**config.mk**
```make
export PLATFORM = asap7
export DESIGN_NAME = branch_predict_ctrl
export DESIGN_NICKNAME = d
export VERILOG_FILES = /design/src/rtl/branch_predict_ctrl.sv
export SDC_FILE = /design/constraint.sdc
export NUM_CORES = 1
export LEC_CHECK = 0
export BUFFER_PORTS_ARGS = -buffer_cell BUFx2_ASAP7_75t_R
export CAP_MARGIN = 20
export CORE_ASPECT_RATIO = 0.6
export CORE_MARGIN = 1.5
export CORE_UTILIZATION = 40
export CORNER = TC
export DETAILED_ROUTE_END_ITERATION = 16
export REMOVE_ABC_BUFFERS = 1
export SLEW_MARGIN = 20
export SYNTH_ARGS = -nofsm -noshare
export SYNTH_HDL_FRONTEND = slang
export SYNTH_SLANG_ARGS = --single-unit
```
**constraint.sdc**
```tcl
# times in ps, capacitances in fF
create_clock -name clk -period 650 [get_ports clk]
set_input_delay 32.5 -clock clk [delete_from_list [all_inputs] [get_ports clk]]
set_output_delay 32.5 -clock clk [all_outputs]
set_load 2 [all_outputs]
```
**src/rtl/branch_predict_ctrl.sv**
```systemverilog
// Branch history table of 2-bit counters with a shared access slot.
// IF lookups and buffered EX updates are arbitrated one per cycle.
module branch_predict_ctrl #(
  parameter int IDX_W      = 6,
  parameter int FIFO_DEPTH = 4,
  parameter int PC_W       = 32
) (
  input  logic            clk,
  input  logic            rst_n,
  input  logic            tbl_clear,
  input  logic            pred_req,
  input  logic [PC_W-1:0] pred_pc,
  output logic            pred_ready,
  output logic            pred_valid,
  output logic            pred_taken,
  input  logic            upd_valid,
  input  logic [PC_W-1:0] upd_pc,
  input  logic            upd_taken,
  output logic            upd_ready,
  output logic            init_busy
);

  localparam int N  = 1 << IDX_W;
  localparam int PW = $clog2(FIFO_DEPTH);
  localparam int CW = PW + 1;
  localparam logic [CW-1:0] FULL_CNT = CW'(FIFO_DEPTH);

  typedef enum logic {INIT, RUN} state_t;

  state_t           state;
  logic [IDX_W-1:0] init_idx;
  logic [1:0]       bht [N];
  logic [IDX_W-1:0] q_idx [FIFO_DEPTH];
  logic             q_tk [FIFO_DEPTH];
  logic [PW-1:0]    wr_ptr;
  logic [PW-1:0]    rd_ptr;
  logic [CW-1:0]    count;

  logic             run;
  logic             open;
  logic             full;
  logic             lookup;
  logic             push;
  logic             drain;
  logic [IDX_W-1:0] p_idx;
  logic [IDX_W-1:0] u_idx;
  logic [IDX_W-1:0] h_idx;
  logic             h_tk;
  logic [1:0]       h_cnt;
  logic [1:0]       h_next;
  logic             unused_pc;

  assign run    = (state == RUN);
  assign open   = run && !tbl_clear;
  assign full   = (count == FULL_CNT);
  assign p_idx  = pred_pc[IDX_W+1:2];
  assign u_idx  = upd_pc[IDX_W+1:2];
  assign h_idx  = q_idx[rd_ptr];
  assign h_tk   = q_tk[rd_ptr];
  assign h_cnt  = bht[h_idx];

  assign pred_ready = open && !full;
  assign upd_ready  = open && !full;
  assign init_busy  = (state == INIT);

  assign lookup = pred_req && pred_ready;
  assign push   = upd_valid && upd_ready;
  // A full FIFO steals the slot so EX can never be blocked forever.
  assign drain  = open && (count != '0)
               && (full || !pred_req);

  always_comb begin
    h_next = h_cnt;
    if (h_tk) begin
      if (h_cnt != 2'b11) h_next = h_cnt + 2'd1;
    end else begin
      if (h_cnt != 2'b00) h_next = h_cnt - 2'd1;
    end
  end

  assign unused_pc = ^{pred_pc[PC_W-1:IDX_W+2],
                       pred_pc[1:0],
                       upd_pc[PC_W-1:IDX_W+2],
                       upd_pc[1:0]};

  always_ff @(posedge clk) begin
    if (!tbl_clear && state == INIT)
      bht[init_idx] <= 2'b10;
    else if (drain)
      bht[h_idx] <= h_next;
  end

  always_ff @(posedge clk) begin
    if (push) begin
      q_idx[wr_ptr] <= u_idx;
      q_tk[wr_ptr]  <= upd_taken;
    end
  end

  always_ff @(posedge clk or negedge rst_n) begin
    if (!rst_n) begin
      state      <= INIT;
      init_idx   <= '0;
      wr_ptr     <= '0;
      rd_ptr     <= '0;
      count      <= '0;
      pred_valid <= 1'b0;
      pred_taken <= 1'b0;
    end else begin
      pred_valid <= lookup;
      if (lookup)
        pred_taken <= bht[p_idx][1];
      if (tbl_clear) begin
        state    <= INIT;
        init_idx <= '0;
        wr_ptr   <= '0;
        rd_ptr   <= '0;
        count    <= '0;
      end else begin
        unique case (state)
          INIT: begin
            init_idx <= init_idx + IDX_W'(1);
            if (&init_idx) state <= RUN;
          end
          RUN: begin
            if (push) wr_ptr <= wr_ptr + PW'(1);
            if (drain) rd_ptr <= rd_ptr + PW'(1);
            count <= count + CW'(push) - CW'(drain);
          end
          default: state <= INIT;
        endcase
      end
    end
  end

endmodule

```
==> Flow_metrics.wiki, run 1 <==
{| class="wikitable"
! Metric !! Value
|-
| Run status || finished, final reports clean
|-
| Number of primary I/O pins || 75
|-
| Final wirelength || 5013 um
|-
| Unique masters post-synth || 37
|-
| Final cell count without fillers || 1,644
|-
| Endpoint of the worst register-to-register path || bht[5][0]$_DFFE_PP_
|-
| Cell area after synthesis || 176.0 um2
|-
| Net switching power figure || 0.2339 mW
|-
| Fraction of the mapped netlist area in simple logic gates || 0.3375
|-
| Row count || 59
|-
| IO Port Bufs || 22
|-
| Family with the most delay on the worst path || simple AND/OR/NAND/NOR gates
|-
| Number of CTS-inserted buffers || 17
|-
| Remaining antenna violation count || 0
|-
| Crit path depth || 11
|-
| Setup violators final || 0
|-
| Power per unit of standard cell area || 4430 nW/um2
|-
| Part of the total power dissipated in the clock network || 0.477
|-
| XOR/XNOR Fraction of Synth Area || 0.004557
|-
| Congestion Overflow GR || 0
|-
| Required time of the critical path || 723 ps
|-
| Hold crit path type || primary input to async pin
|-
| Critical path class || register to register
|-
| Routed WL per cell || 3.049 um
|-
| Quantity of gates resized following cts || 0
|-
| Synthesized flop and latch total || 172
|-
| Critical path arrival || 692 ps
|-
| First-pass GRT wire length || 7307 um
|-
| Inserted Diodes || 0
|-
| Dominant cell by count in the synthesized netlist || NAND2x1
|-
| Effective utilization at floorplan || 0.4083
|-
| Cell type with the largest total area after synthesis || DFFHQNx1
|-
| Switching fraction of total power || 0.2836
|-
| Max Root-Sink Buffers || 2
|-
| Share of total power in sequential cells || 0.374
|-
| M4 track demand over resource || 0.03588
|-
| Clk pin slew, worst setup/hold paths || 14 ps
|-
| M3 track demand over resource || 0.1741
|-
| Normalized max-slew margin || 0.2865
|-
| CTS Root Buffer Type || BUFx8
|-
| M2 layer usage reported by global route || 0.2712
|-
| Synthesized instance count || 1,501
|-
| Hold Violations, Final || 0
|-
| Synthesized area per cell || 0.1172 um2
|-
| CP Capture Point || bht[5][0]$_DFFE_PP_
|-
| Final worst path period share || 0.9525
|-
| Top FF cell, synth || DFFHQNx1
|-
| Maximum frequency from static timing analysis || 1615 MHz
|-
| First drt pass iteration count || 4
|-
| Adder and majority gate portion of the synthesized area || 0.001160
|-
| Vias after detailed routing || 14,840
|-
| Unrepaired setup endpoints after global routing || false
|-
| DR DRC count || 0
|-
| Number of maximum-capacitance constraint violations || 0
|-
| Reported leakage power || 182.8 nW
|-
| Busiest layer in global routing || M2
|-
| Reg-to-reg slack, setup || 31 ps
|-
| Total internal power || 0.5904 mW
|-
| First element of the critical path || rd_ptr[0]$_DFFE_PN0P_
|-
| Time the final worst path needs with I/O delays and setup || 619.2 ps
|-
| Cell with the largest stage delay on the worst path || DFFASRHQNx1
|-
| Initial DRC count || 463
|-
| Pins over their slew limit || 0
|-
| Number of nets at the end of the flow || 1,554
|-
| Die outline area || 578.9 um2
|-
| Crit end category || register
|-
| Proportion of netlist area held by the largest area contributor || 0.2585
|-
| Cells taking the most area after synthesis || DFFHQNx1 26%, NAND2x1 9.0%, AO21x1 7.5%, OA211x2 6.0%, AND3x1 5.7%
|-
| Worst path cell trace || INVx3, AOI211x1, BUFx10, OA21x2, OR3x1, AND4x1, AND2x2, OR5x1, BUFx3, AND5x1, AO221x1
|-
| Clock net sink count || 172
|-
| Horizontal die dimension || 30.08 um
|-
| Accumulated negative setup slack || 0 ps
|-
| Fraction of layout instances using a drive strength above 1 || 0.2848
|-
| Compound-Gate Fraction of Synth Area || 0.2740
|-
| All-Layer GR Usage || 0.1017
|-
| R2R cell count || 11
|-
| Highest net fanout along the worst path || 64
|-
| Commonest cells in the netlist || 181 x NAND2x1, 156 x DFFHQNx1, 151 x AO21x1
|-
| Placed cell count || 1,588
|-
| Maximum number of pins on one net before global-route repair || 65
|-
| Tot Pwr || 0.8245 mW
|-
| Warning count from the yosys run || 1
|-
| Estimated wirelength of the detail-placed design || 3169 um
|-
| Worst Clk Skew || 11.45 ps
|-
| Vias/cell || 9.025
|-
| Largest family of logic cells by synthesized area || simple AND/OR/NAND/NOR gates
|-
| Die H || 19.25 um
|-
| CTS tree || built
|-
| Vias in the first global route || 12,420
|-
| Async set-or-reset flop fraction in the synthesized netlist || 0.09302
|-
| Clock Latency Late Sink || 85 ps
|-
| Slowest Stage Delay on Critical Path || 103 ps
|-
| CP startpoint kind || register
|-
| Crit path buf inv count || 3
|-
| Share of total power in combinational logic || 0.149
|-
| Std-Cell Core Area || 431.0 um2
|-
| Last weighted congestion value of the routability-driven placer || 0.5889
|-
| Worst-case setup slack after placement || 74.57 ps
|-
| Area added between synthesis and finish || 5.766%
|-
| Number of levels the H-tree was split into || 4
|-
| Highest ir drop seen on vdd || 2.447 mV
|-
| Worst reg2reg startpoint || rd_ptr[0]$_DFFE_PN0P_
|-
| Minimum setup slack in the final design || 30.84 ps
|-
| Pin slew with the least headroom to its limit || 228.3 ps
|-
| Sequential area share after synthesis || 0.2930
|}
final cells by class:
| type | instances | area [um2] |
|---|---|---|
| clock buffers | 24 | 7.261 |
| clock inverters | 8 | 0.7582 |
| fillers | 2179 | 244.8 |
| inverters | 95 | 4.199 |
| multi-input cells | 1083 | 108.6 |
| flip-flops and latches | 172 | 51.55 |
| well taps | 148 | 4.316 |
| tie cells | 16 | 0.6998 |
| repair buffers | 98 | 8.719 |
power groups by stage:
stage | clock [mW] | sequential, mW | combinational [mW]
2_1_floorplan | 0 | 0.317 | 0.0774
3_3_place_gp | 0 | 0.317 | 0.117
3_5_place_dp | 0 | 0.317 | 0.117
4_1_cts | 0.394 | 0.309 | 0.120
5_1_grt | 0.404 | 0.308 | 0.126
6_report | 0.393 | 0.308 | 0.123
worst register-to-register path, stage by stage (launching register included):
cell         delay [ps]
DFFASRHQNx1         103
INVx3                56
AOI211x1             32
BUFx10               40
OA21x2               93
OR3x1                29
AND4x1               25
AND2x2               26
OR5x1                94
BUFx3                53
AND5x1               33
AO221x1              30
state kept, by name, summed over array words and instances (netlist names):
name        cells
bht           128
count           3
pred_taken      1
init_idx        6
rd_ptr          2
pred_valid      1
run             1
wr_ptr          2
q_idx          24
q_tk            4
logic make-up (layout without fill, tap and decap cells):
family | Yosys count | count (layout)
AOI/OAI and AO/OA | 429 | 429
and+or+nand+nor | 648 | 648
other | 1 | 16
xor gates and xnor gates | 5 | 5
adders and majority gates | 1 | 1
DFF | 172 | 172
buffers and inverters | 245 | 225
routing by layer:
layer,part of all wire,up-vias,wire (um)
M4,0.14,64,706
M2,0.42,8258,2107
M3,0.42,1137,2113
M1,-,5378,-
M7,0,-,0
M5,0.017,0,86
M6,0,0,0
worst min path at each step:
stage	endpoint	from	slack, ps	depth (start not counted)
3_3_place_gp	wr_ptr[1]$_DFFE_PN0P_	rst_n	45	1
3_5_place_dp	wr_ptr[1]$_DFFE_PN0P_	rst_n	45	1
5_1_grt	count[1]$_DFFE_PN0P_	rst_n	3	4
2_1_floorplan	count[0]$_DFFE_PN0P_	rst_n	11	0
6_report	count[1]$_DFFE_PN0P_	rst_n	3	4
4_1_cts	count[1]$_DFFE_PN0P_	rst_n	0.5	4
repair_timing:
action                                  4_1_cts  5_1_grt
endpoints found under the setup margin        0        0
setup buffers                                 0        0
endpoints found under the hold margin        47        0
hold buffers                                 24        0
layout by cell type, fill, tap and decap left out, types with 3 or more instances in the layout:
master	netlist	routed
OA22x2	5	5
BUFx10	0	3
BUFx2	135	46
BUFx6f	3	12
TIEHIx1	1	16
OR4x1	68	68
OA211x2	91	91
BUFx3	4	39
AND2x2	90	90
AO211x2	9	9
OAI22x1	16	16
OR3x1	71	71
NOR2x1	25	25
AO21x1	151	151
NAND2x1	181	181
NOR3x1	4	4
OR5x1	5	5
AOI21x1	13	13
AND4x1	32	32
BUFx16f	0	16
BUFx24	0	3
OA21x2	62	62
AOI211x1	8	8
DFFASRHQNx1	16	16
OAI21x1	8	8
INVx6	0	4
XNOR2x2	3	3
DFFHQNx1	156	156
INVx3	1	3
AO221x1	46	46
OR2x2	33	33
AND5x1	23	23
AO32x1	19	19
INVx1	93	94
AND3x1	114	114
through the flow:
step	hold WS (ps)	cell area, um2	utilization
2_1_floorplan	11.34	165.1	-
3_3_place_gp	44.87	176.4	0.4092
3_5_place_dp	44.71	176.4	0.4092
4_1_cts	0.4516	186.1	0.4319
5_1_grt	3.165	186.1	0.4319
6_report	3.330	186.1	0.4319
No activity file was read; power rests on OpenSTA's default activity.
==> run 2, diff against run 1 <==
==> constraint.sdc (replaced) <==
# times in ps, capacitances in fF
create_clock -name clk -period 650 [get_ports clk]
set_input_delay 65 -clock clk [delete_from_list [all_inputs] [get_ports clk]]
set_output_delay 65 -clock clk [all_outputs]
set_load 2 [all_outputs]
==> run 2 against run 1 <==
Global-route usage fell by 0.053 points. Sequential power about the same. Flip-flop and latch count did not move. Sequential share of layout area rose by 0.25 points. Critical endpoint is now bht[43][1]$_DFFE_PP_.
==> Flow_metrics.wiki, run 2 (same netlist as run 1, synthesis figures left out) <==
{| class="wikitable"
! Metric !! Value
|-
| Last weighted congestion value of the routability-driven placer || 0.5823 (-1.1%)
|-
| Run status || finished, final reports clean
|-
| All-Layer GR Usage || 0.1011 (-0.0005345)
|-
| Reported leakage power || 179.5 nW (-1.8%)
|-
| Number of levels the H-tree was split into || 4 (unchanged)
|-
| Cell with the largest stage delay on the worst path || DFFASRHQNx1
|-
| Quantity of gates resized following cts || 0 (unchanged)
|-
| Max FFs per register || 128 (unchanged)
|-
| Routed WL per cell || 3.090 um (+1.3%)
|-
| Maximum frequency from static timing analysis || 1649 MHz (+2.1%)
|-
| Time the final worst path needs with I/O delays and setup || 606.4 ps (-12.76 ps)
|-
| DR DRC count || 0 (unchanged)
|-
| Family with the most delay on the worst path || compound AO/OA/AOI/OAI gates
|-
| First drt pass iteration count || 4 (unchanged)
|-
| Worst path cell trace || INVx3, AO211x2, AO22x1, BUFx3, AOI211x1, OR4x1, AND5x1, OR4x1, BUFx3, OA211x2
|-
| Die outline area || 578.9 um2 (unchanged)
|-
| Number of maximum-capacitance constraint violations || 0 (unchanged)
|-
| Setup violators final || 0 (unchanged)
|-
| Critical path class || register to register
|-
| Tot Pwr || 0.8247 mW (about the same)
|-
| Unrepaired setup endpoints after global routing || false
|-
| Final Hold Slack || 3.402 ps (+0.07163 ps)
|-
| Vias in the first global route || 12,270 (-1.2%)
|-
| Number of CTS-inserted buffers || 17 (unchanged)
|-
| Critical path arrival || 680 ps (-12 ps)
|-
| Clock Latency Late Sink || 85 ps (about the same)
|-
| Reg-to-reg slack, setup || 44 ps (+13 ps)
|-
| Number of primary I/O pins || 75 (unchanged)
|-
| Most common cell after layout, fill and taps aside || NAND2x1
|-
| Wire length on M2 || 2102 um (-0.24%)
|-
| Endpoint of the worst register-to-register path || bht[43][1]$_DFFE_PP_
|-
| Highest net fanout along the worst path || 41 (-36%)
|-
| Horizontal die dimension || 30.08 um (unchanged)
|-
| Number of nets at the end of the flow || 1,526 (-1.8%)
|-
| Required time of the critical path || 724 ps (about the same)
|-
| Crit end category || register
|-
| Most frequent cells in the layout || 181 x NAND2x1, 156 x DFFHQNx1, 151 x AO21x1
|-
| Final worst path period share || 0.9329 (-0.01964)
|-
| Hold Violations, Final || 0 (unchanged)
|-
| Number of buffers inserted to repair setup after CTS || 0 (unchanged)
|-
| CTS tree || built
|-
| Std-Cell Core Area || 431.0 um2 (unchanged)
|-
| Hold crit path type || primary input to async pin
|-
| Highest ir drop seen on vdd || 2.926 mV (+20%)
|-
| Placed cell count || 1,582 (-0.38%)
|-
| R2R cell count || 10 (-1)
|-
| Row count || 59 (unchanged)
|-
| Max Root-Sink Buffers || 2 (unchanged)
|-
| Accumulated negative setup slack || 0 ps (unchanged)
|-
| Initial DRC count || 463 (unchanged)
|-
| Crit path buf inv count || 3 (unchanged)
|-
| Worst Clk Skew || 10.87 ps (-0.5799 ps)
|-
| First-pass GRT wire length || 7269 um (-0.52%)
|-
| Estimated wirelength of the detail-placed design || 3107 um (-2.0%)
|-
| Pins over their slew limit || 0 (unchanged)
|-
| Final wirelength || 4994 um (-0.38%)
|-
| Inserted Diodes || 0 (unchanged)
|-
| Normalized max-slew margin || 0.3925 (+0.1061)
|-
| CTS Root Buffer Type || BUFx8
|-
| Layout Utilization || 0.4280 (-0.003924)
|-
| Vias after detailed routing || 14,730 (-0.75%)
|-
| Maximum number of pins on one net before global-route repair || 65 (unchanged)
|-
| Area added between synthesis and finish || 4.805%
|-
| Post-CTS Hold Buffers || 2 (-92%)
|-
| Clock net sink count || 172 (unchanged)
|-
| Register containing the most flip-flops in the final layout || bht
|-
| Clk pin slew, worst setup/hold paths || 15 ps (about the same)
|-
| Worst reg2reg startpoint || rd_ptr[0]$_DFFE_PN0P_
|-
| Remaining antenna violation count || 0 (unchanged)
|-
| Fraction of layout instances using a drive strength above 1 || 0.2718 (-0.01296)
|-
| Die H || 19.25 um (unchanged)
|-
| Wire length on M4 || 679 um (-3.8%)
|-
| Effective utilization at floorplan || 0.4083 (unchanged)
|-
| CP startpoint kind || register
|-
| Congestion Overflow GR || 0 (unchanged)
|-
| Vias/cell || 9.113 (+0.97%)
|-
| Power per unit of standard cell area || 4471 nW/um2 (+0.95%)
|-
| Final cell count without fillers || 1,616 (-1.7%)
|-
| M3 wirelength from detailed routing || 2114 um (about the same)
|-
| Slowest Stage Delay on Critical Path || 104 ps (about the same)
|-
| Pin slew with the least headroom to its limit || 194.4 ps (-33.94 ps)
|-
| Top flop regs || bht (128), q_idx (24), init_idx (6)
|-
| IO Port Bufs || 22 (unchanged)
|}
==> run 2: cell types whose count changed in the layout (fill, tap and decap cells not counted), sizes merged <==
cell	delta
BUF	-30
CKINVDC	+3
INV	-1
==> run 2: layout make-up <==
cell class,instances,area (um2)
Clock buffer,22,7.028
Clock inverter,10,1.662
Fill cell,2148,246.5
Inverter,95,4.199
Multi-Input combinational cell,1083,108.6
Sequential cell,172,51.55
Tap cell,148,4.316
Tie cell,16,0.6998
Timing Repair Buffer,70,6.357
==> run 2: power breakdown <==
part	internal (mW)	total [mW]	switching, mW	leakage, nW
sequential	0.306	0.308	0.00263	35.9
combinational	0.0373	0.120	0.0821	131
clock	0.242	0.397	0.155	12.4
total	0.585	0.825	0.239	179
==> run 2: how the worst max path moves through the flow <==
stage / startpoint / end / slack (ps) / cells past startpoint
2_1_floorplan: run$_DFF_PN0_ / bht[0][1]$_DFFE_PP_ / -315 / 8
3_3_place_gp: rd_ptr[0]$_DFFE_PN0P_ / bht[45][1]$_DFFE_PP_ / 69 / 10
3_5_place_dp: rd_ptr[0]$_DFFE_PN0P_ / bht[45][1]$_DFFE_PP_ / 65 / 10
4_1_cts: rd_ptr[0]$_DFFE_PN0P_ / bht[40][1]$_DFFE_PP_ / 58 / 10
5_1_grt: rd_ptr[0]$_DFFE_PN0P_ / bht[43][1]$_DFFE_PP_ / 32 / 10
6_report: rd_ptr[0]$_DFFE_PN0P_ / bht[43][1]$_DFFE_PP_ / 44 / 10
==> run 2: per-layer routing <==
layer / share of wire / GRT usage
M2: 0.42 / 0.2683
M6: 0 / 0
M5: 0.019 / 0.01690
M4: 0.14 / 0.03694
M3: 0.42 / 0.1742
M7: 0 / 0
==> run 2: per-stage QoR <==
step	cell area (um2)	worst slack (ps)
after floorplan	165.1	-315.1
after global placement	175.6	69.16
after detailed placement	175.6	64.89
after CTS	184.4	57.51
after global routing	184.4	31.87
final	184.4	43.61
==> run 3, diff against run 2 <==
--- a/config.mk
+++ b/config.mk
@@ -12,6 +12,7 @@
 export CORE_UTILIZATION = 40
 export CORNER = TC
 export DETAILED_ROUTE_END_ITERATION = 16
+export MAX_ROUTING_LAYER = M5
 export REMOVE_ABC_BUFFERS = 1
 export SLEW_MARGIN = 20
 export SYNTH_ARGS = -nofsm -noshare
==> run 3 against run 2 <==
Routed wire length rose by 0.20%. Non-clock buffer count rose by 4. Flip-flop and latch count did not move. Core utilization fell by 0.15 points. Highest routed layer unchanged. Clock power fell by 5.5%. Fmax fell by 0.68%. Die area did not move.
==> Flow_metrics.wiki, run 3 (same netlist as run 1, synthesis figures left out) <==
{| class="wikitable"
! Metric !! Value
|-
| Run status || finished, final reports clean
|-
| Share of total power in combinational logic || 0.147 (+0.002)
|-
| Estimated wirelength of the detail-placed design || 3186 um (+2.5%)
|-
| Number of buffers inserted to repair setup after CTS || 0 (unchanged)
|-
| Critical path class || register to register
|-
| Register containing the most flip-flops in the final layout || bht
|-
| Highest net fanout along the worst path || 64 (+56%)
|-
| Congestion Overflow GR || 0 (unchanged)
|-
| Number of maximum-capacitance constraint violations || 0 (unchanged)
|-
| First-pass GRT wire length || 7325 um (+0.77%)
|-
| Net switching power figure || 0.2337 mW (-2.4%)
|-
| Hold crit path type || primary input to async pin
|-
| Area added between synthesis and finish || 4.432%
|-
| CTS tree || built
|-
| Final Hold Slack || 4.950 ps (+1.548 ps)
|-
| Most common cell after layout, fill and taps aside || NAND2x1
|-
| Horizontal die dimension || 30.08 um (unchanged)
|-
| Placed cell count || 1,586 (+0.25%)
|-
| Number of levels the H-tree was split into || 4 (unchanged)
|-
| Vias/cell || 9.089 (-0.26%)
|-
| Routed WL per cell || 3.089 um (about the same)
|-
| Max FFs per register || 128 (unchanged)
|-
| M3 wirelength from detailed routing || 2151 um (+1.8%)
|-
| Time the final worst path needs with I/O delays and setup || 610.5 ps (+4.148 ps)
|-
| Total area of multi-input combinational cells || 108.6 um2 (unchanged)
|-
| Total internal power || 0.5681 mW (-2.9%)
|-
| Clk pin slew, worst setup/hold paths || 15 ps (about the same)
|-
| Vias after detailed routing || 14,720 (-0.014%)
|-
| Critical path arrival || 685 ps (+5 ps)
|-
| DR DRC count || 0 (unchanged)
|-
| Setup violators final || 0 (unchanged)
|-
| Remaining antenna violation count || 0 (unchanged)
|-
| Part of the total power dissipated in the clock network || 0.468 (-0.013)
|-
| Hold Violations, Final || 0 (unchanged)
|-
| Pin slew with the least headroom to its limit || 221.2 ps (+26.79 ps)
|-
| Worst reg2reg startpoint || rd_ptr[0]$_DFFE_PN0P_
|-
| Unrepaired setup endpoints after global routing || false
|-
| CTS Root Buffer Type || BUFx8
|-
| Die H || 19.25 um (unchanged)
|-
| Row count || 59 (unchanged)
|-
| Most frequent cells in the layout || 181 x NAND2x1, 156 x DFFHQNx1, 151 x AO21x1
|-
| Wire length on M2 || 2133 um (+1.5%)
|-
| Die outline area || 578.9 um2 (unchanged)
|-
| Maximum frequency from static timing analysis || 1638 MHz (-0.68%)
|-
| Normalized max-slew margin || 0.3088 (-0.08371)
|-
| Highest ir drop seen on vdd || 2.587 mV (-12%)
|-
| Effective utilization at floorplan || 0.4083 (unchanged)
|-
| Final cell count without fillers || 1,620 (+0.25%)
|-
| Initial DRC count || 459 (-0.86%)
|-
| Number of primary I/O pins || 75 (unchanged)
|-
| Clock Latency Late Sink || 84 ps (-2 ps)
|-
| Std-Cell Core Area || 431.0 um2 (unchanged)
|-
| Seq. cell area || 51.55 um2 (unchanged)
|-
| Power per unit of standard cell area || 4364 nW/um2 (-2.4%)
|-
| Uppermost layer routed || M5
|-
| Crit end category || register
|-
| Maximum number of pins on one net before global-route repair || 65 (unchanged)
|-
| Top flop regs || bht (128), q_idx (24), init_idx (6)
|-
| IO Port Bufs || 22 (unchanged)
|-
| Final wirelength || 5004 um (+0.20%)
|-
| All-Layer GR Usage || 0.1320 (+0.03092)
|-
| Vias in the first global route || 12,350 (+0.73%)
|-
| Pins over their slew limit || 0 (unchanged)
|-
| Fraction of layout instances using a drive strength above 1 || 0.2738 (+0.001979)
|-
| Fill cells || 2,206 (+2.7%)
|-
| Final worst path period share || 0.9393 (+0.006382)
|-
| First element of the critical path || rd_ptr[0]$_DFFE_PN0P_
|-
| Reported leakage power || 180.0 nW (+0.30%)
|-
| Wire length on M4 || 649 um (-4.4%)
|-
| Accumulated negative setup slack || 0 ps (unchanged)
|-
| Reg-to-reg slack, setup || 39 ps (-4 ps)
|-
| Number of CTS-inserted buffers || 17 (unchanged)
|-
| Number of nets at the end of the flow || 1,530 (+0.26%)
|-
| Worst Clk Skew || 9.035 ps (-1.839 ps)
|-
| Inserted Diodes || 0 (unchanged)
|-
| Layout Utilization || 0.4264 (-0.001523)
|-
| First drt pass iteration count || 4 (unchanged)
|-
| Required time of the critical path || 724 ps (about the same)
|-
| Max Root-Sink Buffers || 2 (unchanged)
|-
| Share of total power in sequential cells || 0.385 (+0.011)
|-
| Last weighted congestion value of the routability-driven placer || 0.6724 (+15%)
|-
| Clock net sink count || 172 (unchanged)
|-
| CP startpoint kind || register
|-
| Switching fraction of total power || 0.2914 (+0.0009900)
|}
-- run 3: cell count changes in the layout (fill, tap and decap cells not counted), moves of 2 or more --
cell | previous run | this run
INVx5 | 0 | 3
BUFx4f | 0 | 2
CKINVDCx6p67 | 2 | 0
BUFx6f | 10 | 7
BUFx3 | 36 | 41
-- run 3: path summary, 6_finish.rpt --
kind	to	cells past startpoint
max	bht[38][0]$_DFFE_PP_	11
min reg2reg	q_idx[1][0]$_DFFE_PP_	1
max reg2reg	bht[38][0]$_DFFE_PP_	11
min in group clk	q_idx[1][2]$_DFFE_PP_	3
min	count[1]$_DFFE_PN0P_	2
max in group asynchronous	rd_ptr[0]$_DFFE_PN0P_	2
-- run 3: area by class of cell --
type | instances | share of cell area
clock buffers | 23 | 0.03641
clock inverters | 9 | 0.004760
inverters | 95 | 0.02285
multi-input cells | 1083 | 0.5910
flip-flops and latches | 172 | 0.2805
well taps | 148 | 0.02348
tie cells | 16 | 0.003808
repair buffers | 74 | 0.03713
-- run 3: what timing repair did --
action | CTS | global route
hold buffers | 2 | 0
endpoints found under the hold margin | 17 | 0
endpoints found under the setup margin | 0 | 0
gates resized for setup | 0 | 0
-- run 3: power by group through the flow --
| stage | Combinational (mW) | Clock (mW) | Sequential, mW |
|---|---|---|---|
| after floorplan | 0.0774 | 0 | 0.317 |
| after global placement | 0.115 | 0 | 0.317 |
| after detailed placement | 0.115 | 0 | 0.317 |
| after CTS | 0.116 | 0.376 | 0.309 |
| after global routing | 0.121 | 0.386 | 0.308 |
| final | 0.118 | 0.375 | 0.309 |
-- run 3: per-layer routing --
metal	up-vias	GRT usage
M4	73	0.03142
M7	-	-
M2	8123	0.2710
M3	1198	0.1796
M5	0	0.01383
M6	0	-
M1	5330	-
-- run 3: per-stage QoR --
step | total power, mW | worst slack, ps | cell area [um2]
floorplan | 0.3945 | -315.1 | 165.1
global placement | 0.4324 | 74.58 | 175.5
detailed placement | 0.4328 | 74.24 | 176.1
CTS | 0.8006 | 68.78 | 183.8
global route | 0.8158 | 39.44 | 183.8
finish | 0.8020 | 39.46 | 183.8
-- run 3: critical path, stage by stage (launching register included) --
cell and delay (ps):
DFFASRHQNx1 101, INVx3 53, AOI211x1 31, BUFx6f 37, OA21x2 55, OR3x1 31, AND4x1 26, AND2x2 25
OR5x1 45, OA211x2 38, BUFx3 49, AO221x1 46
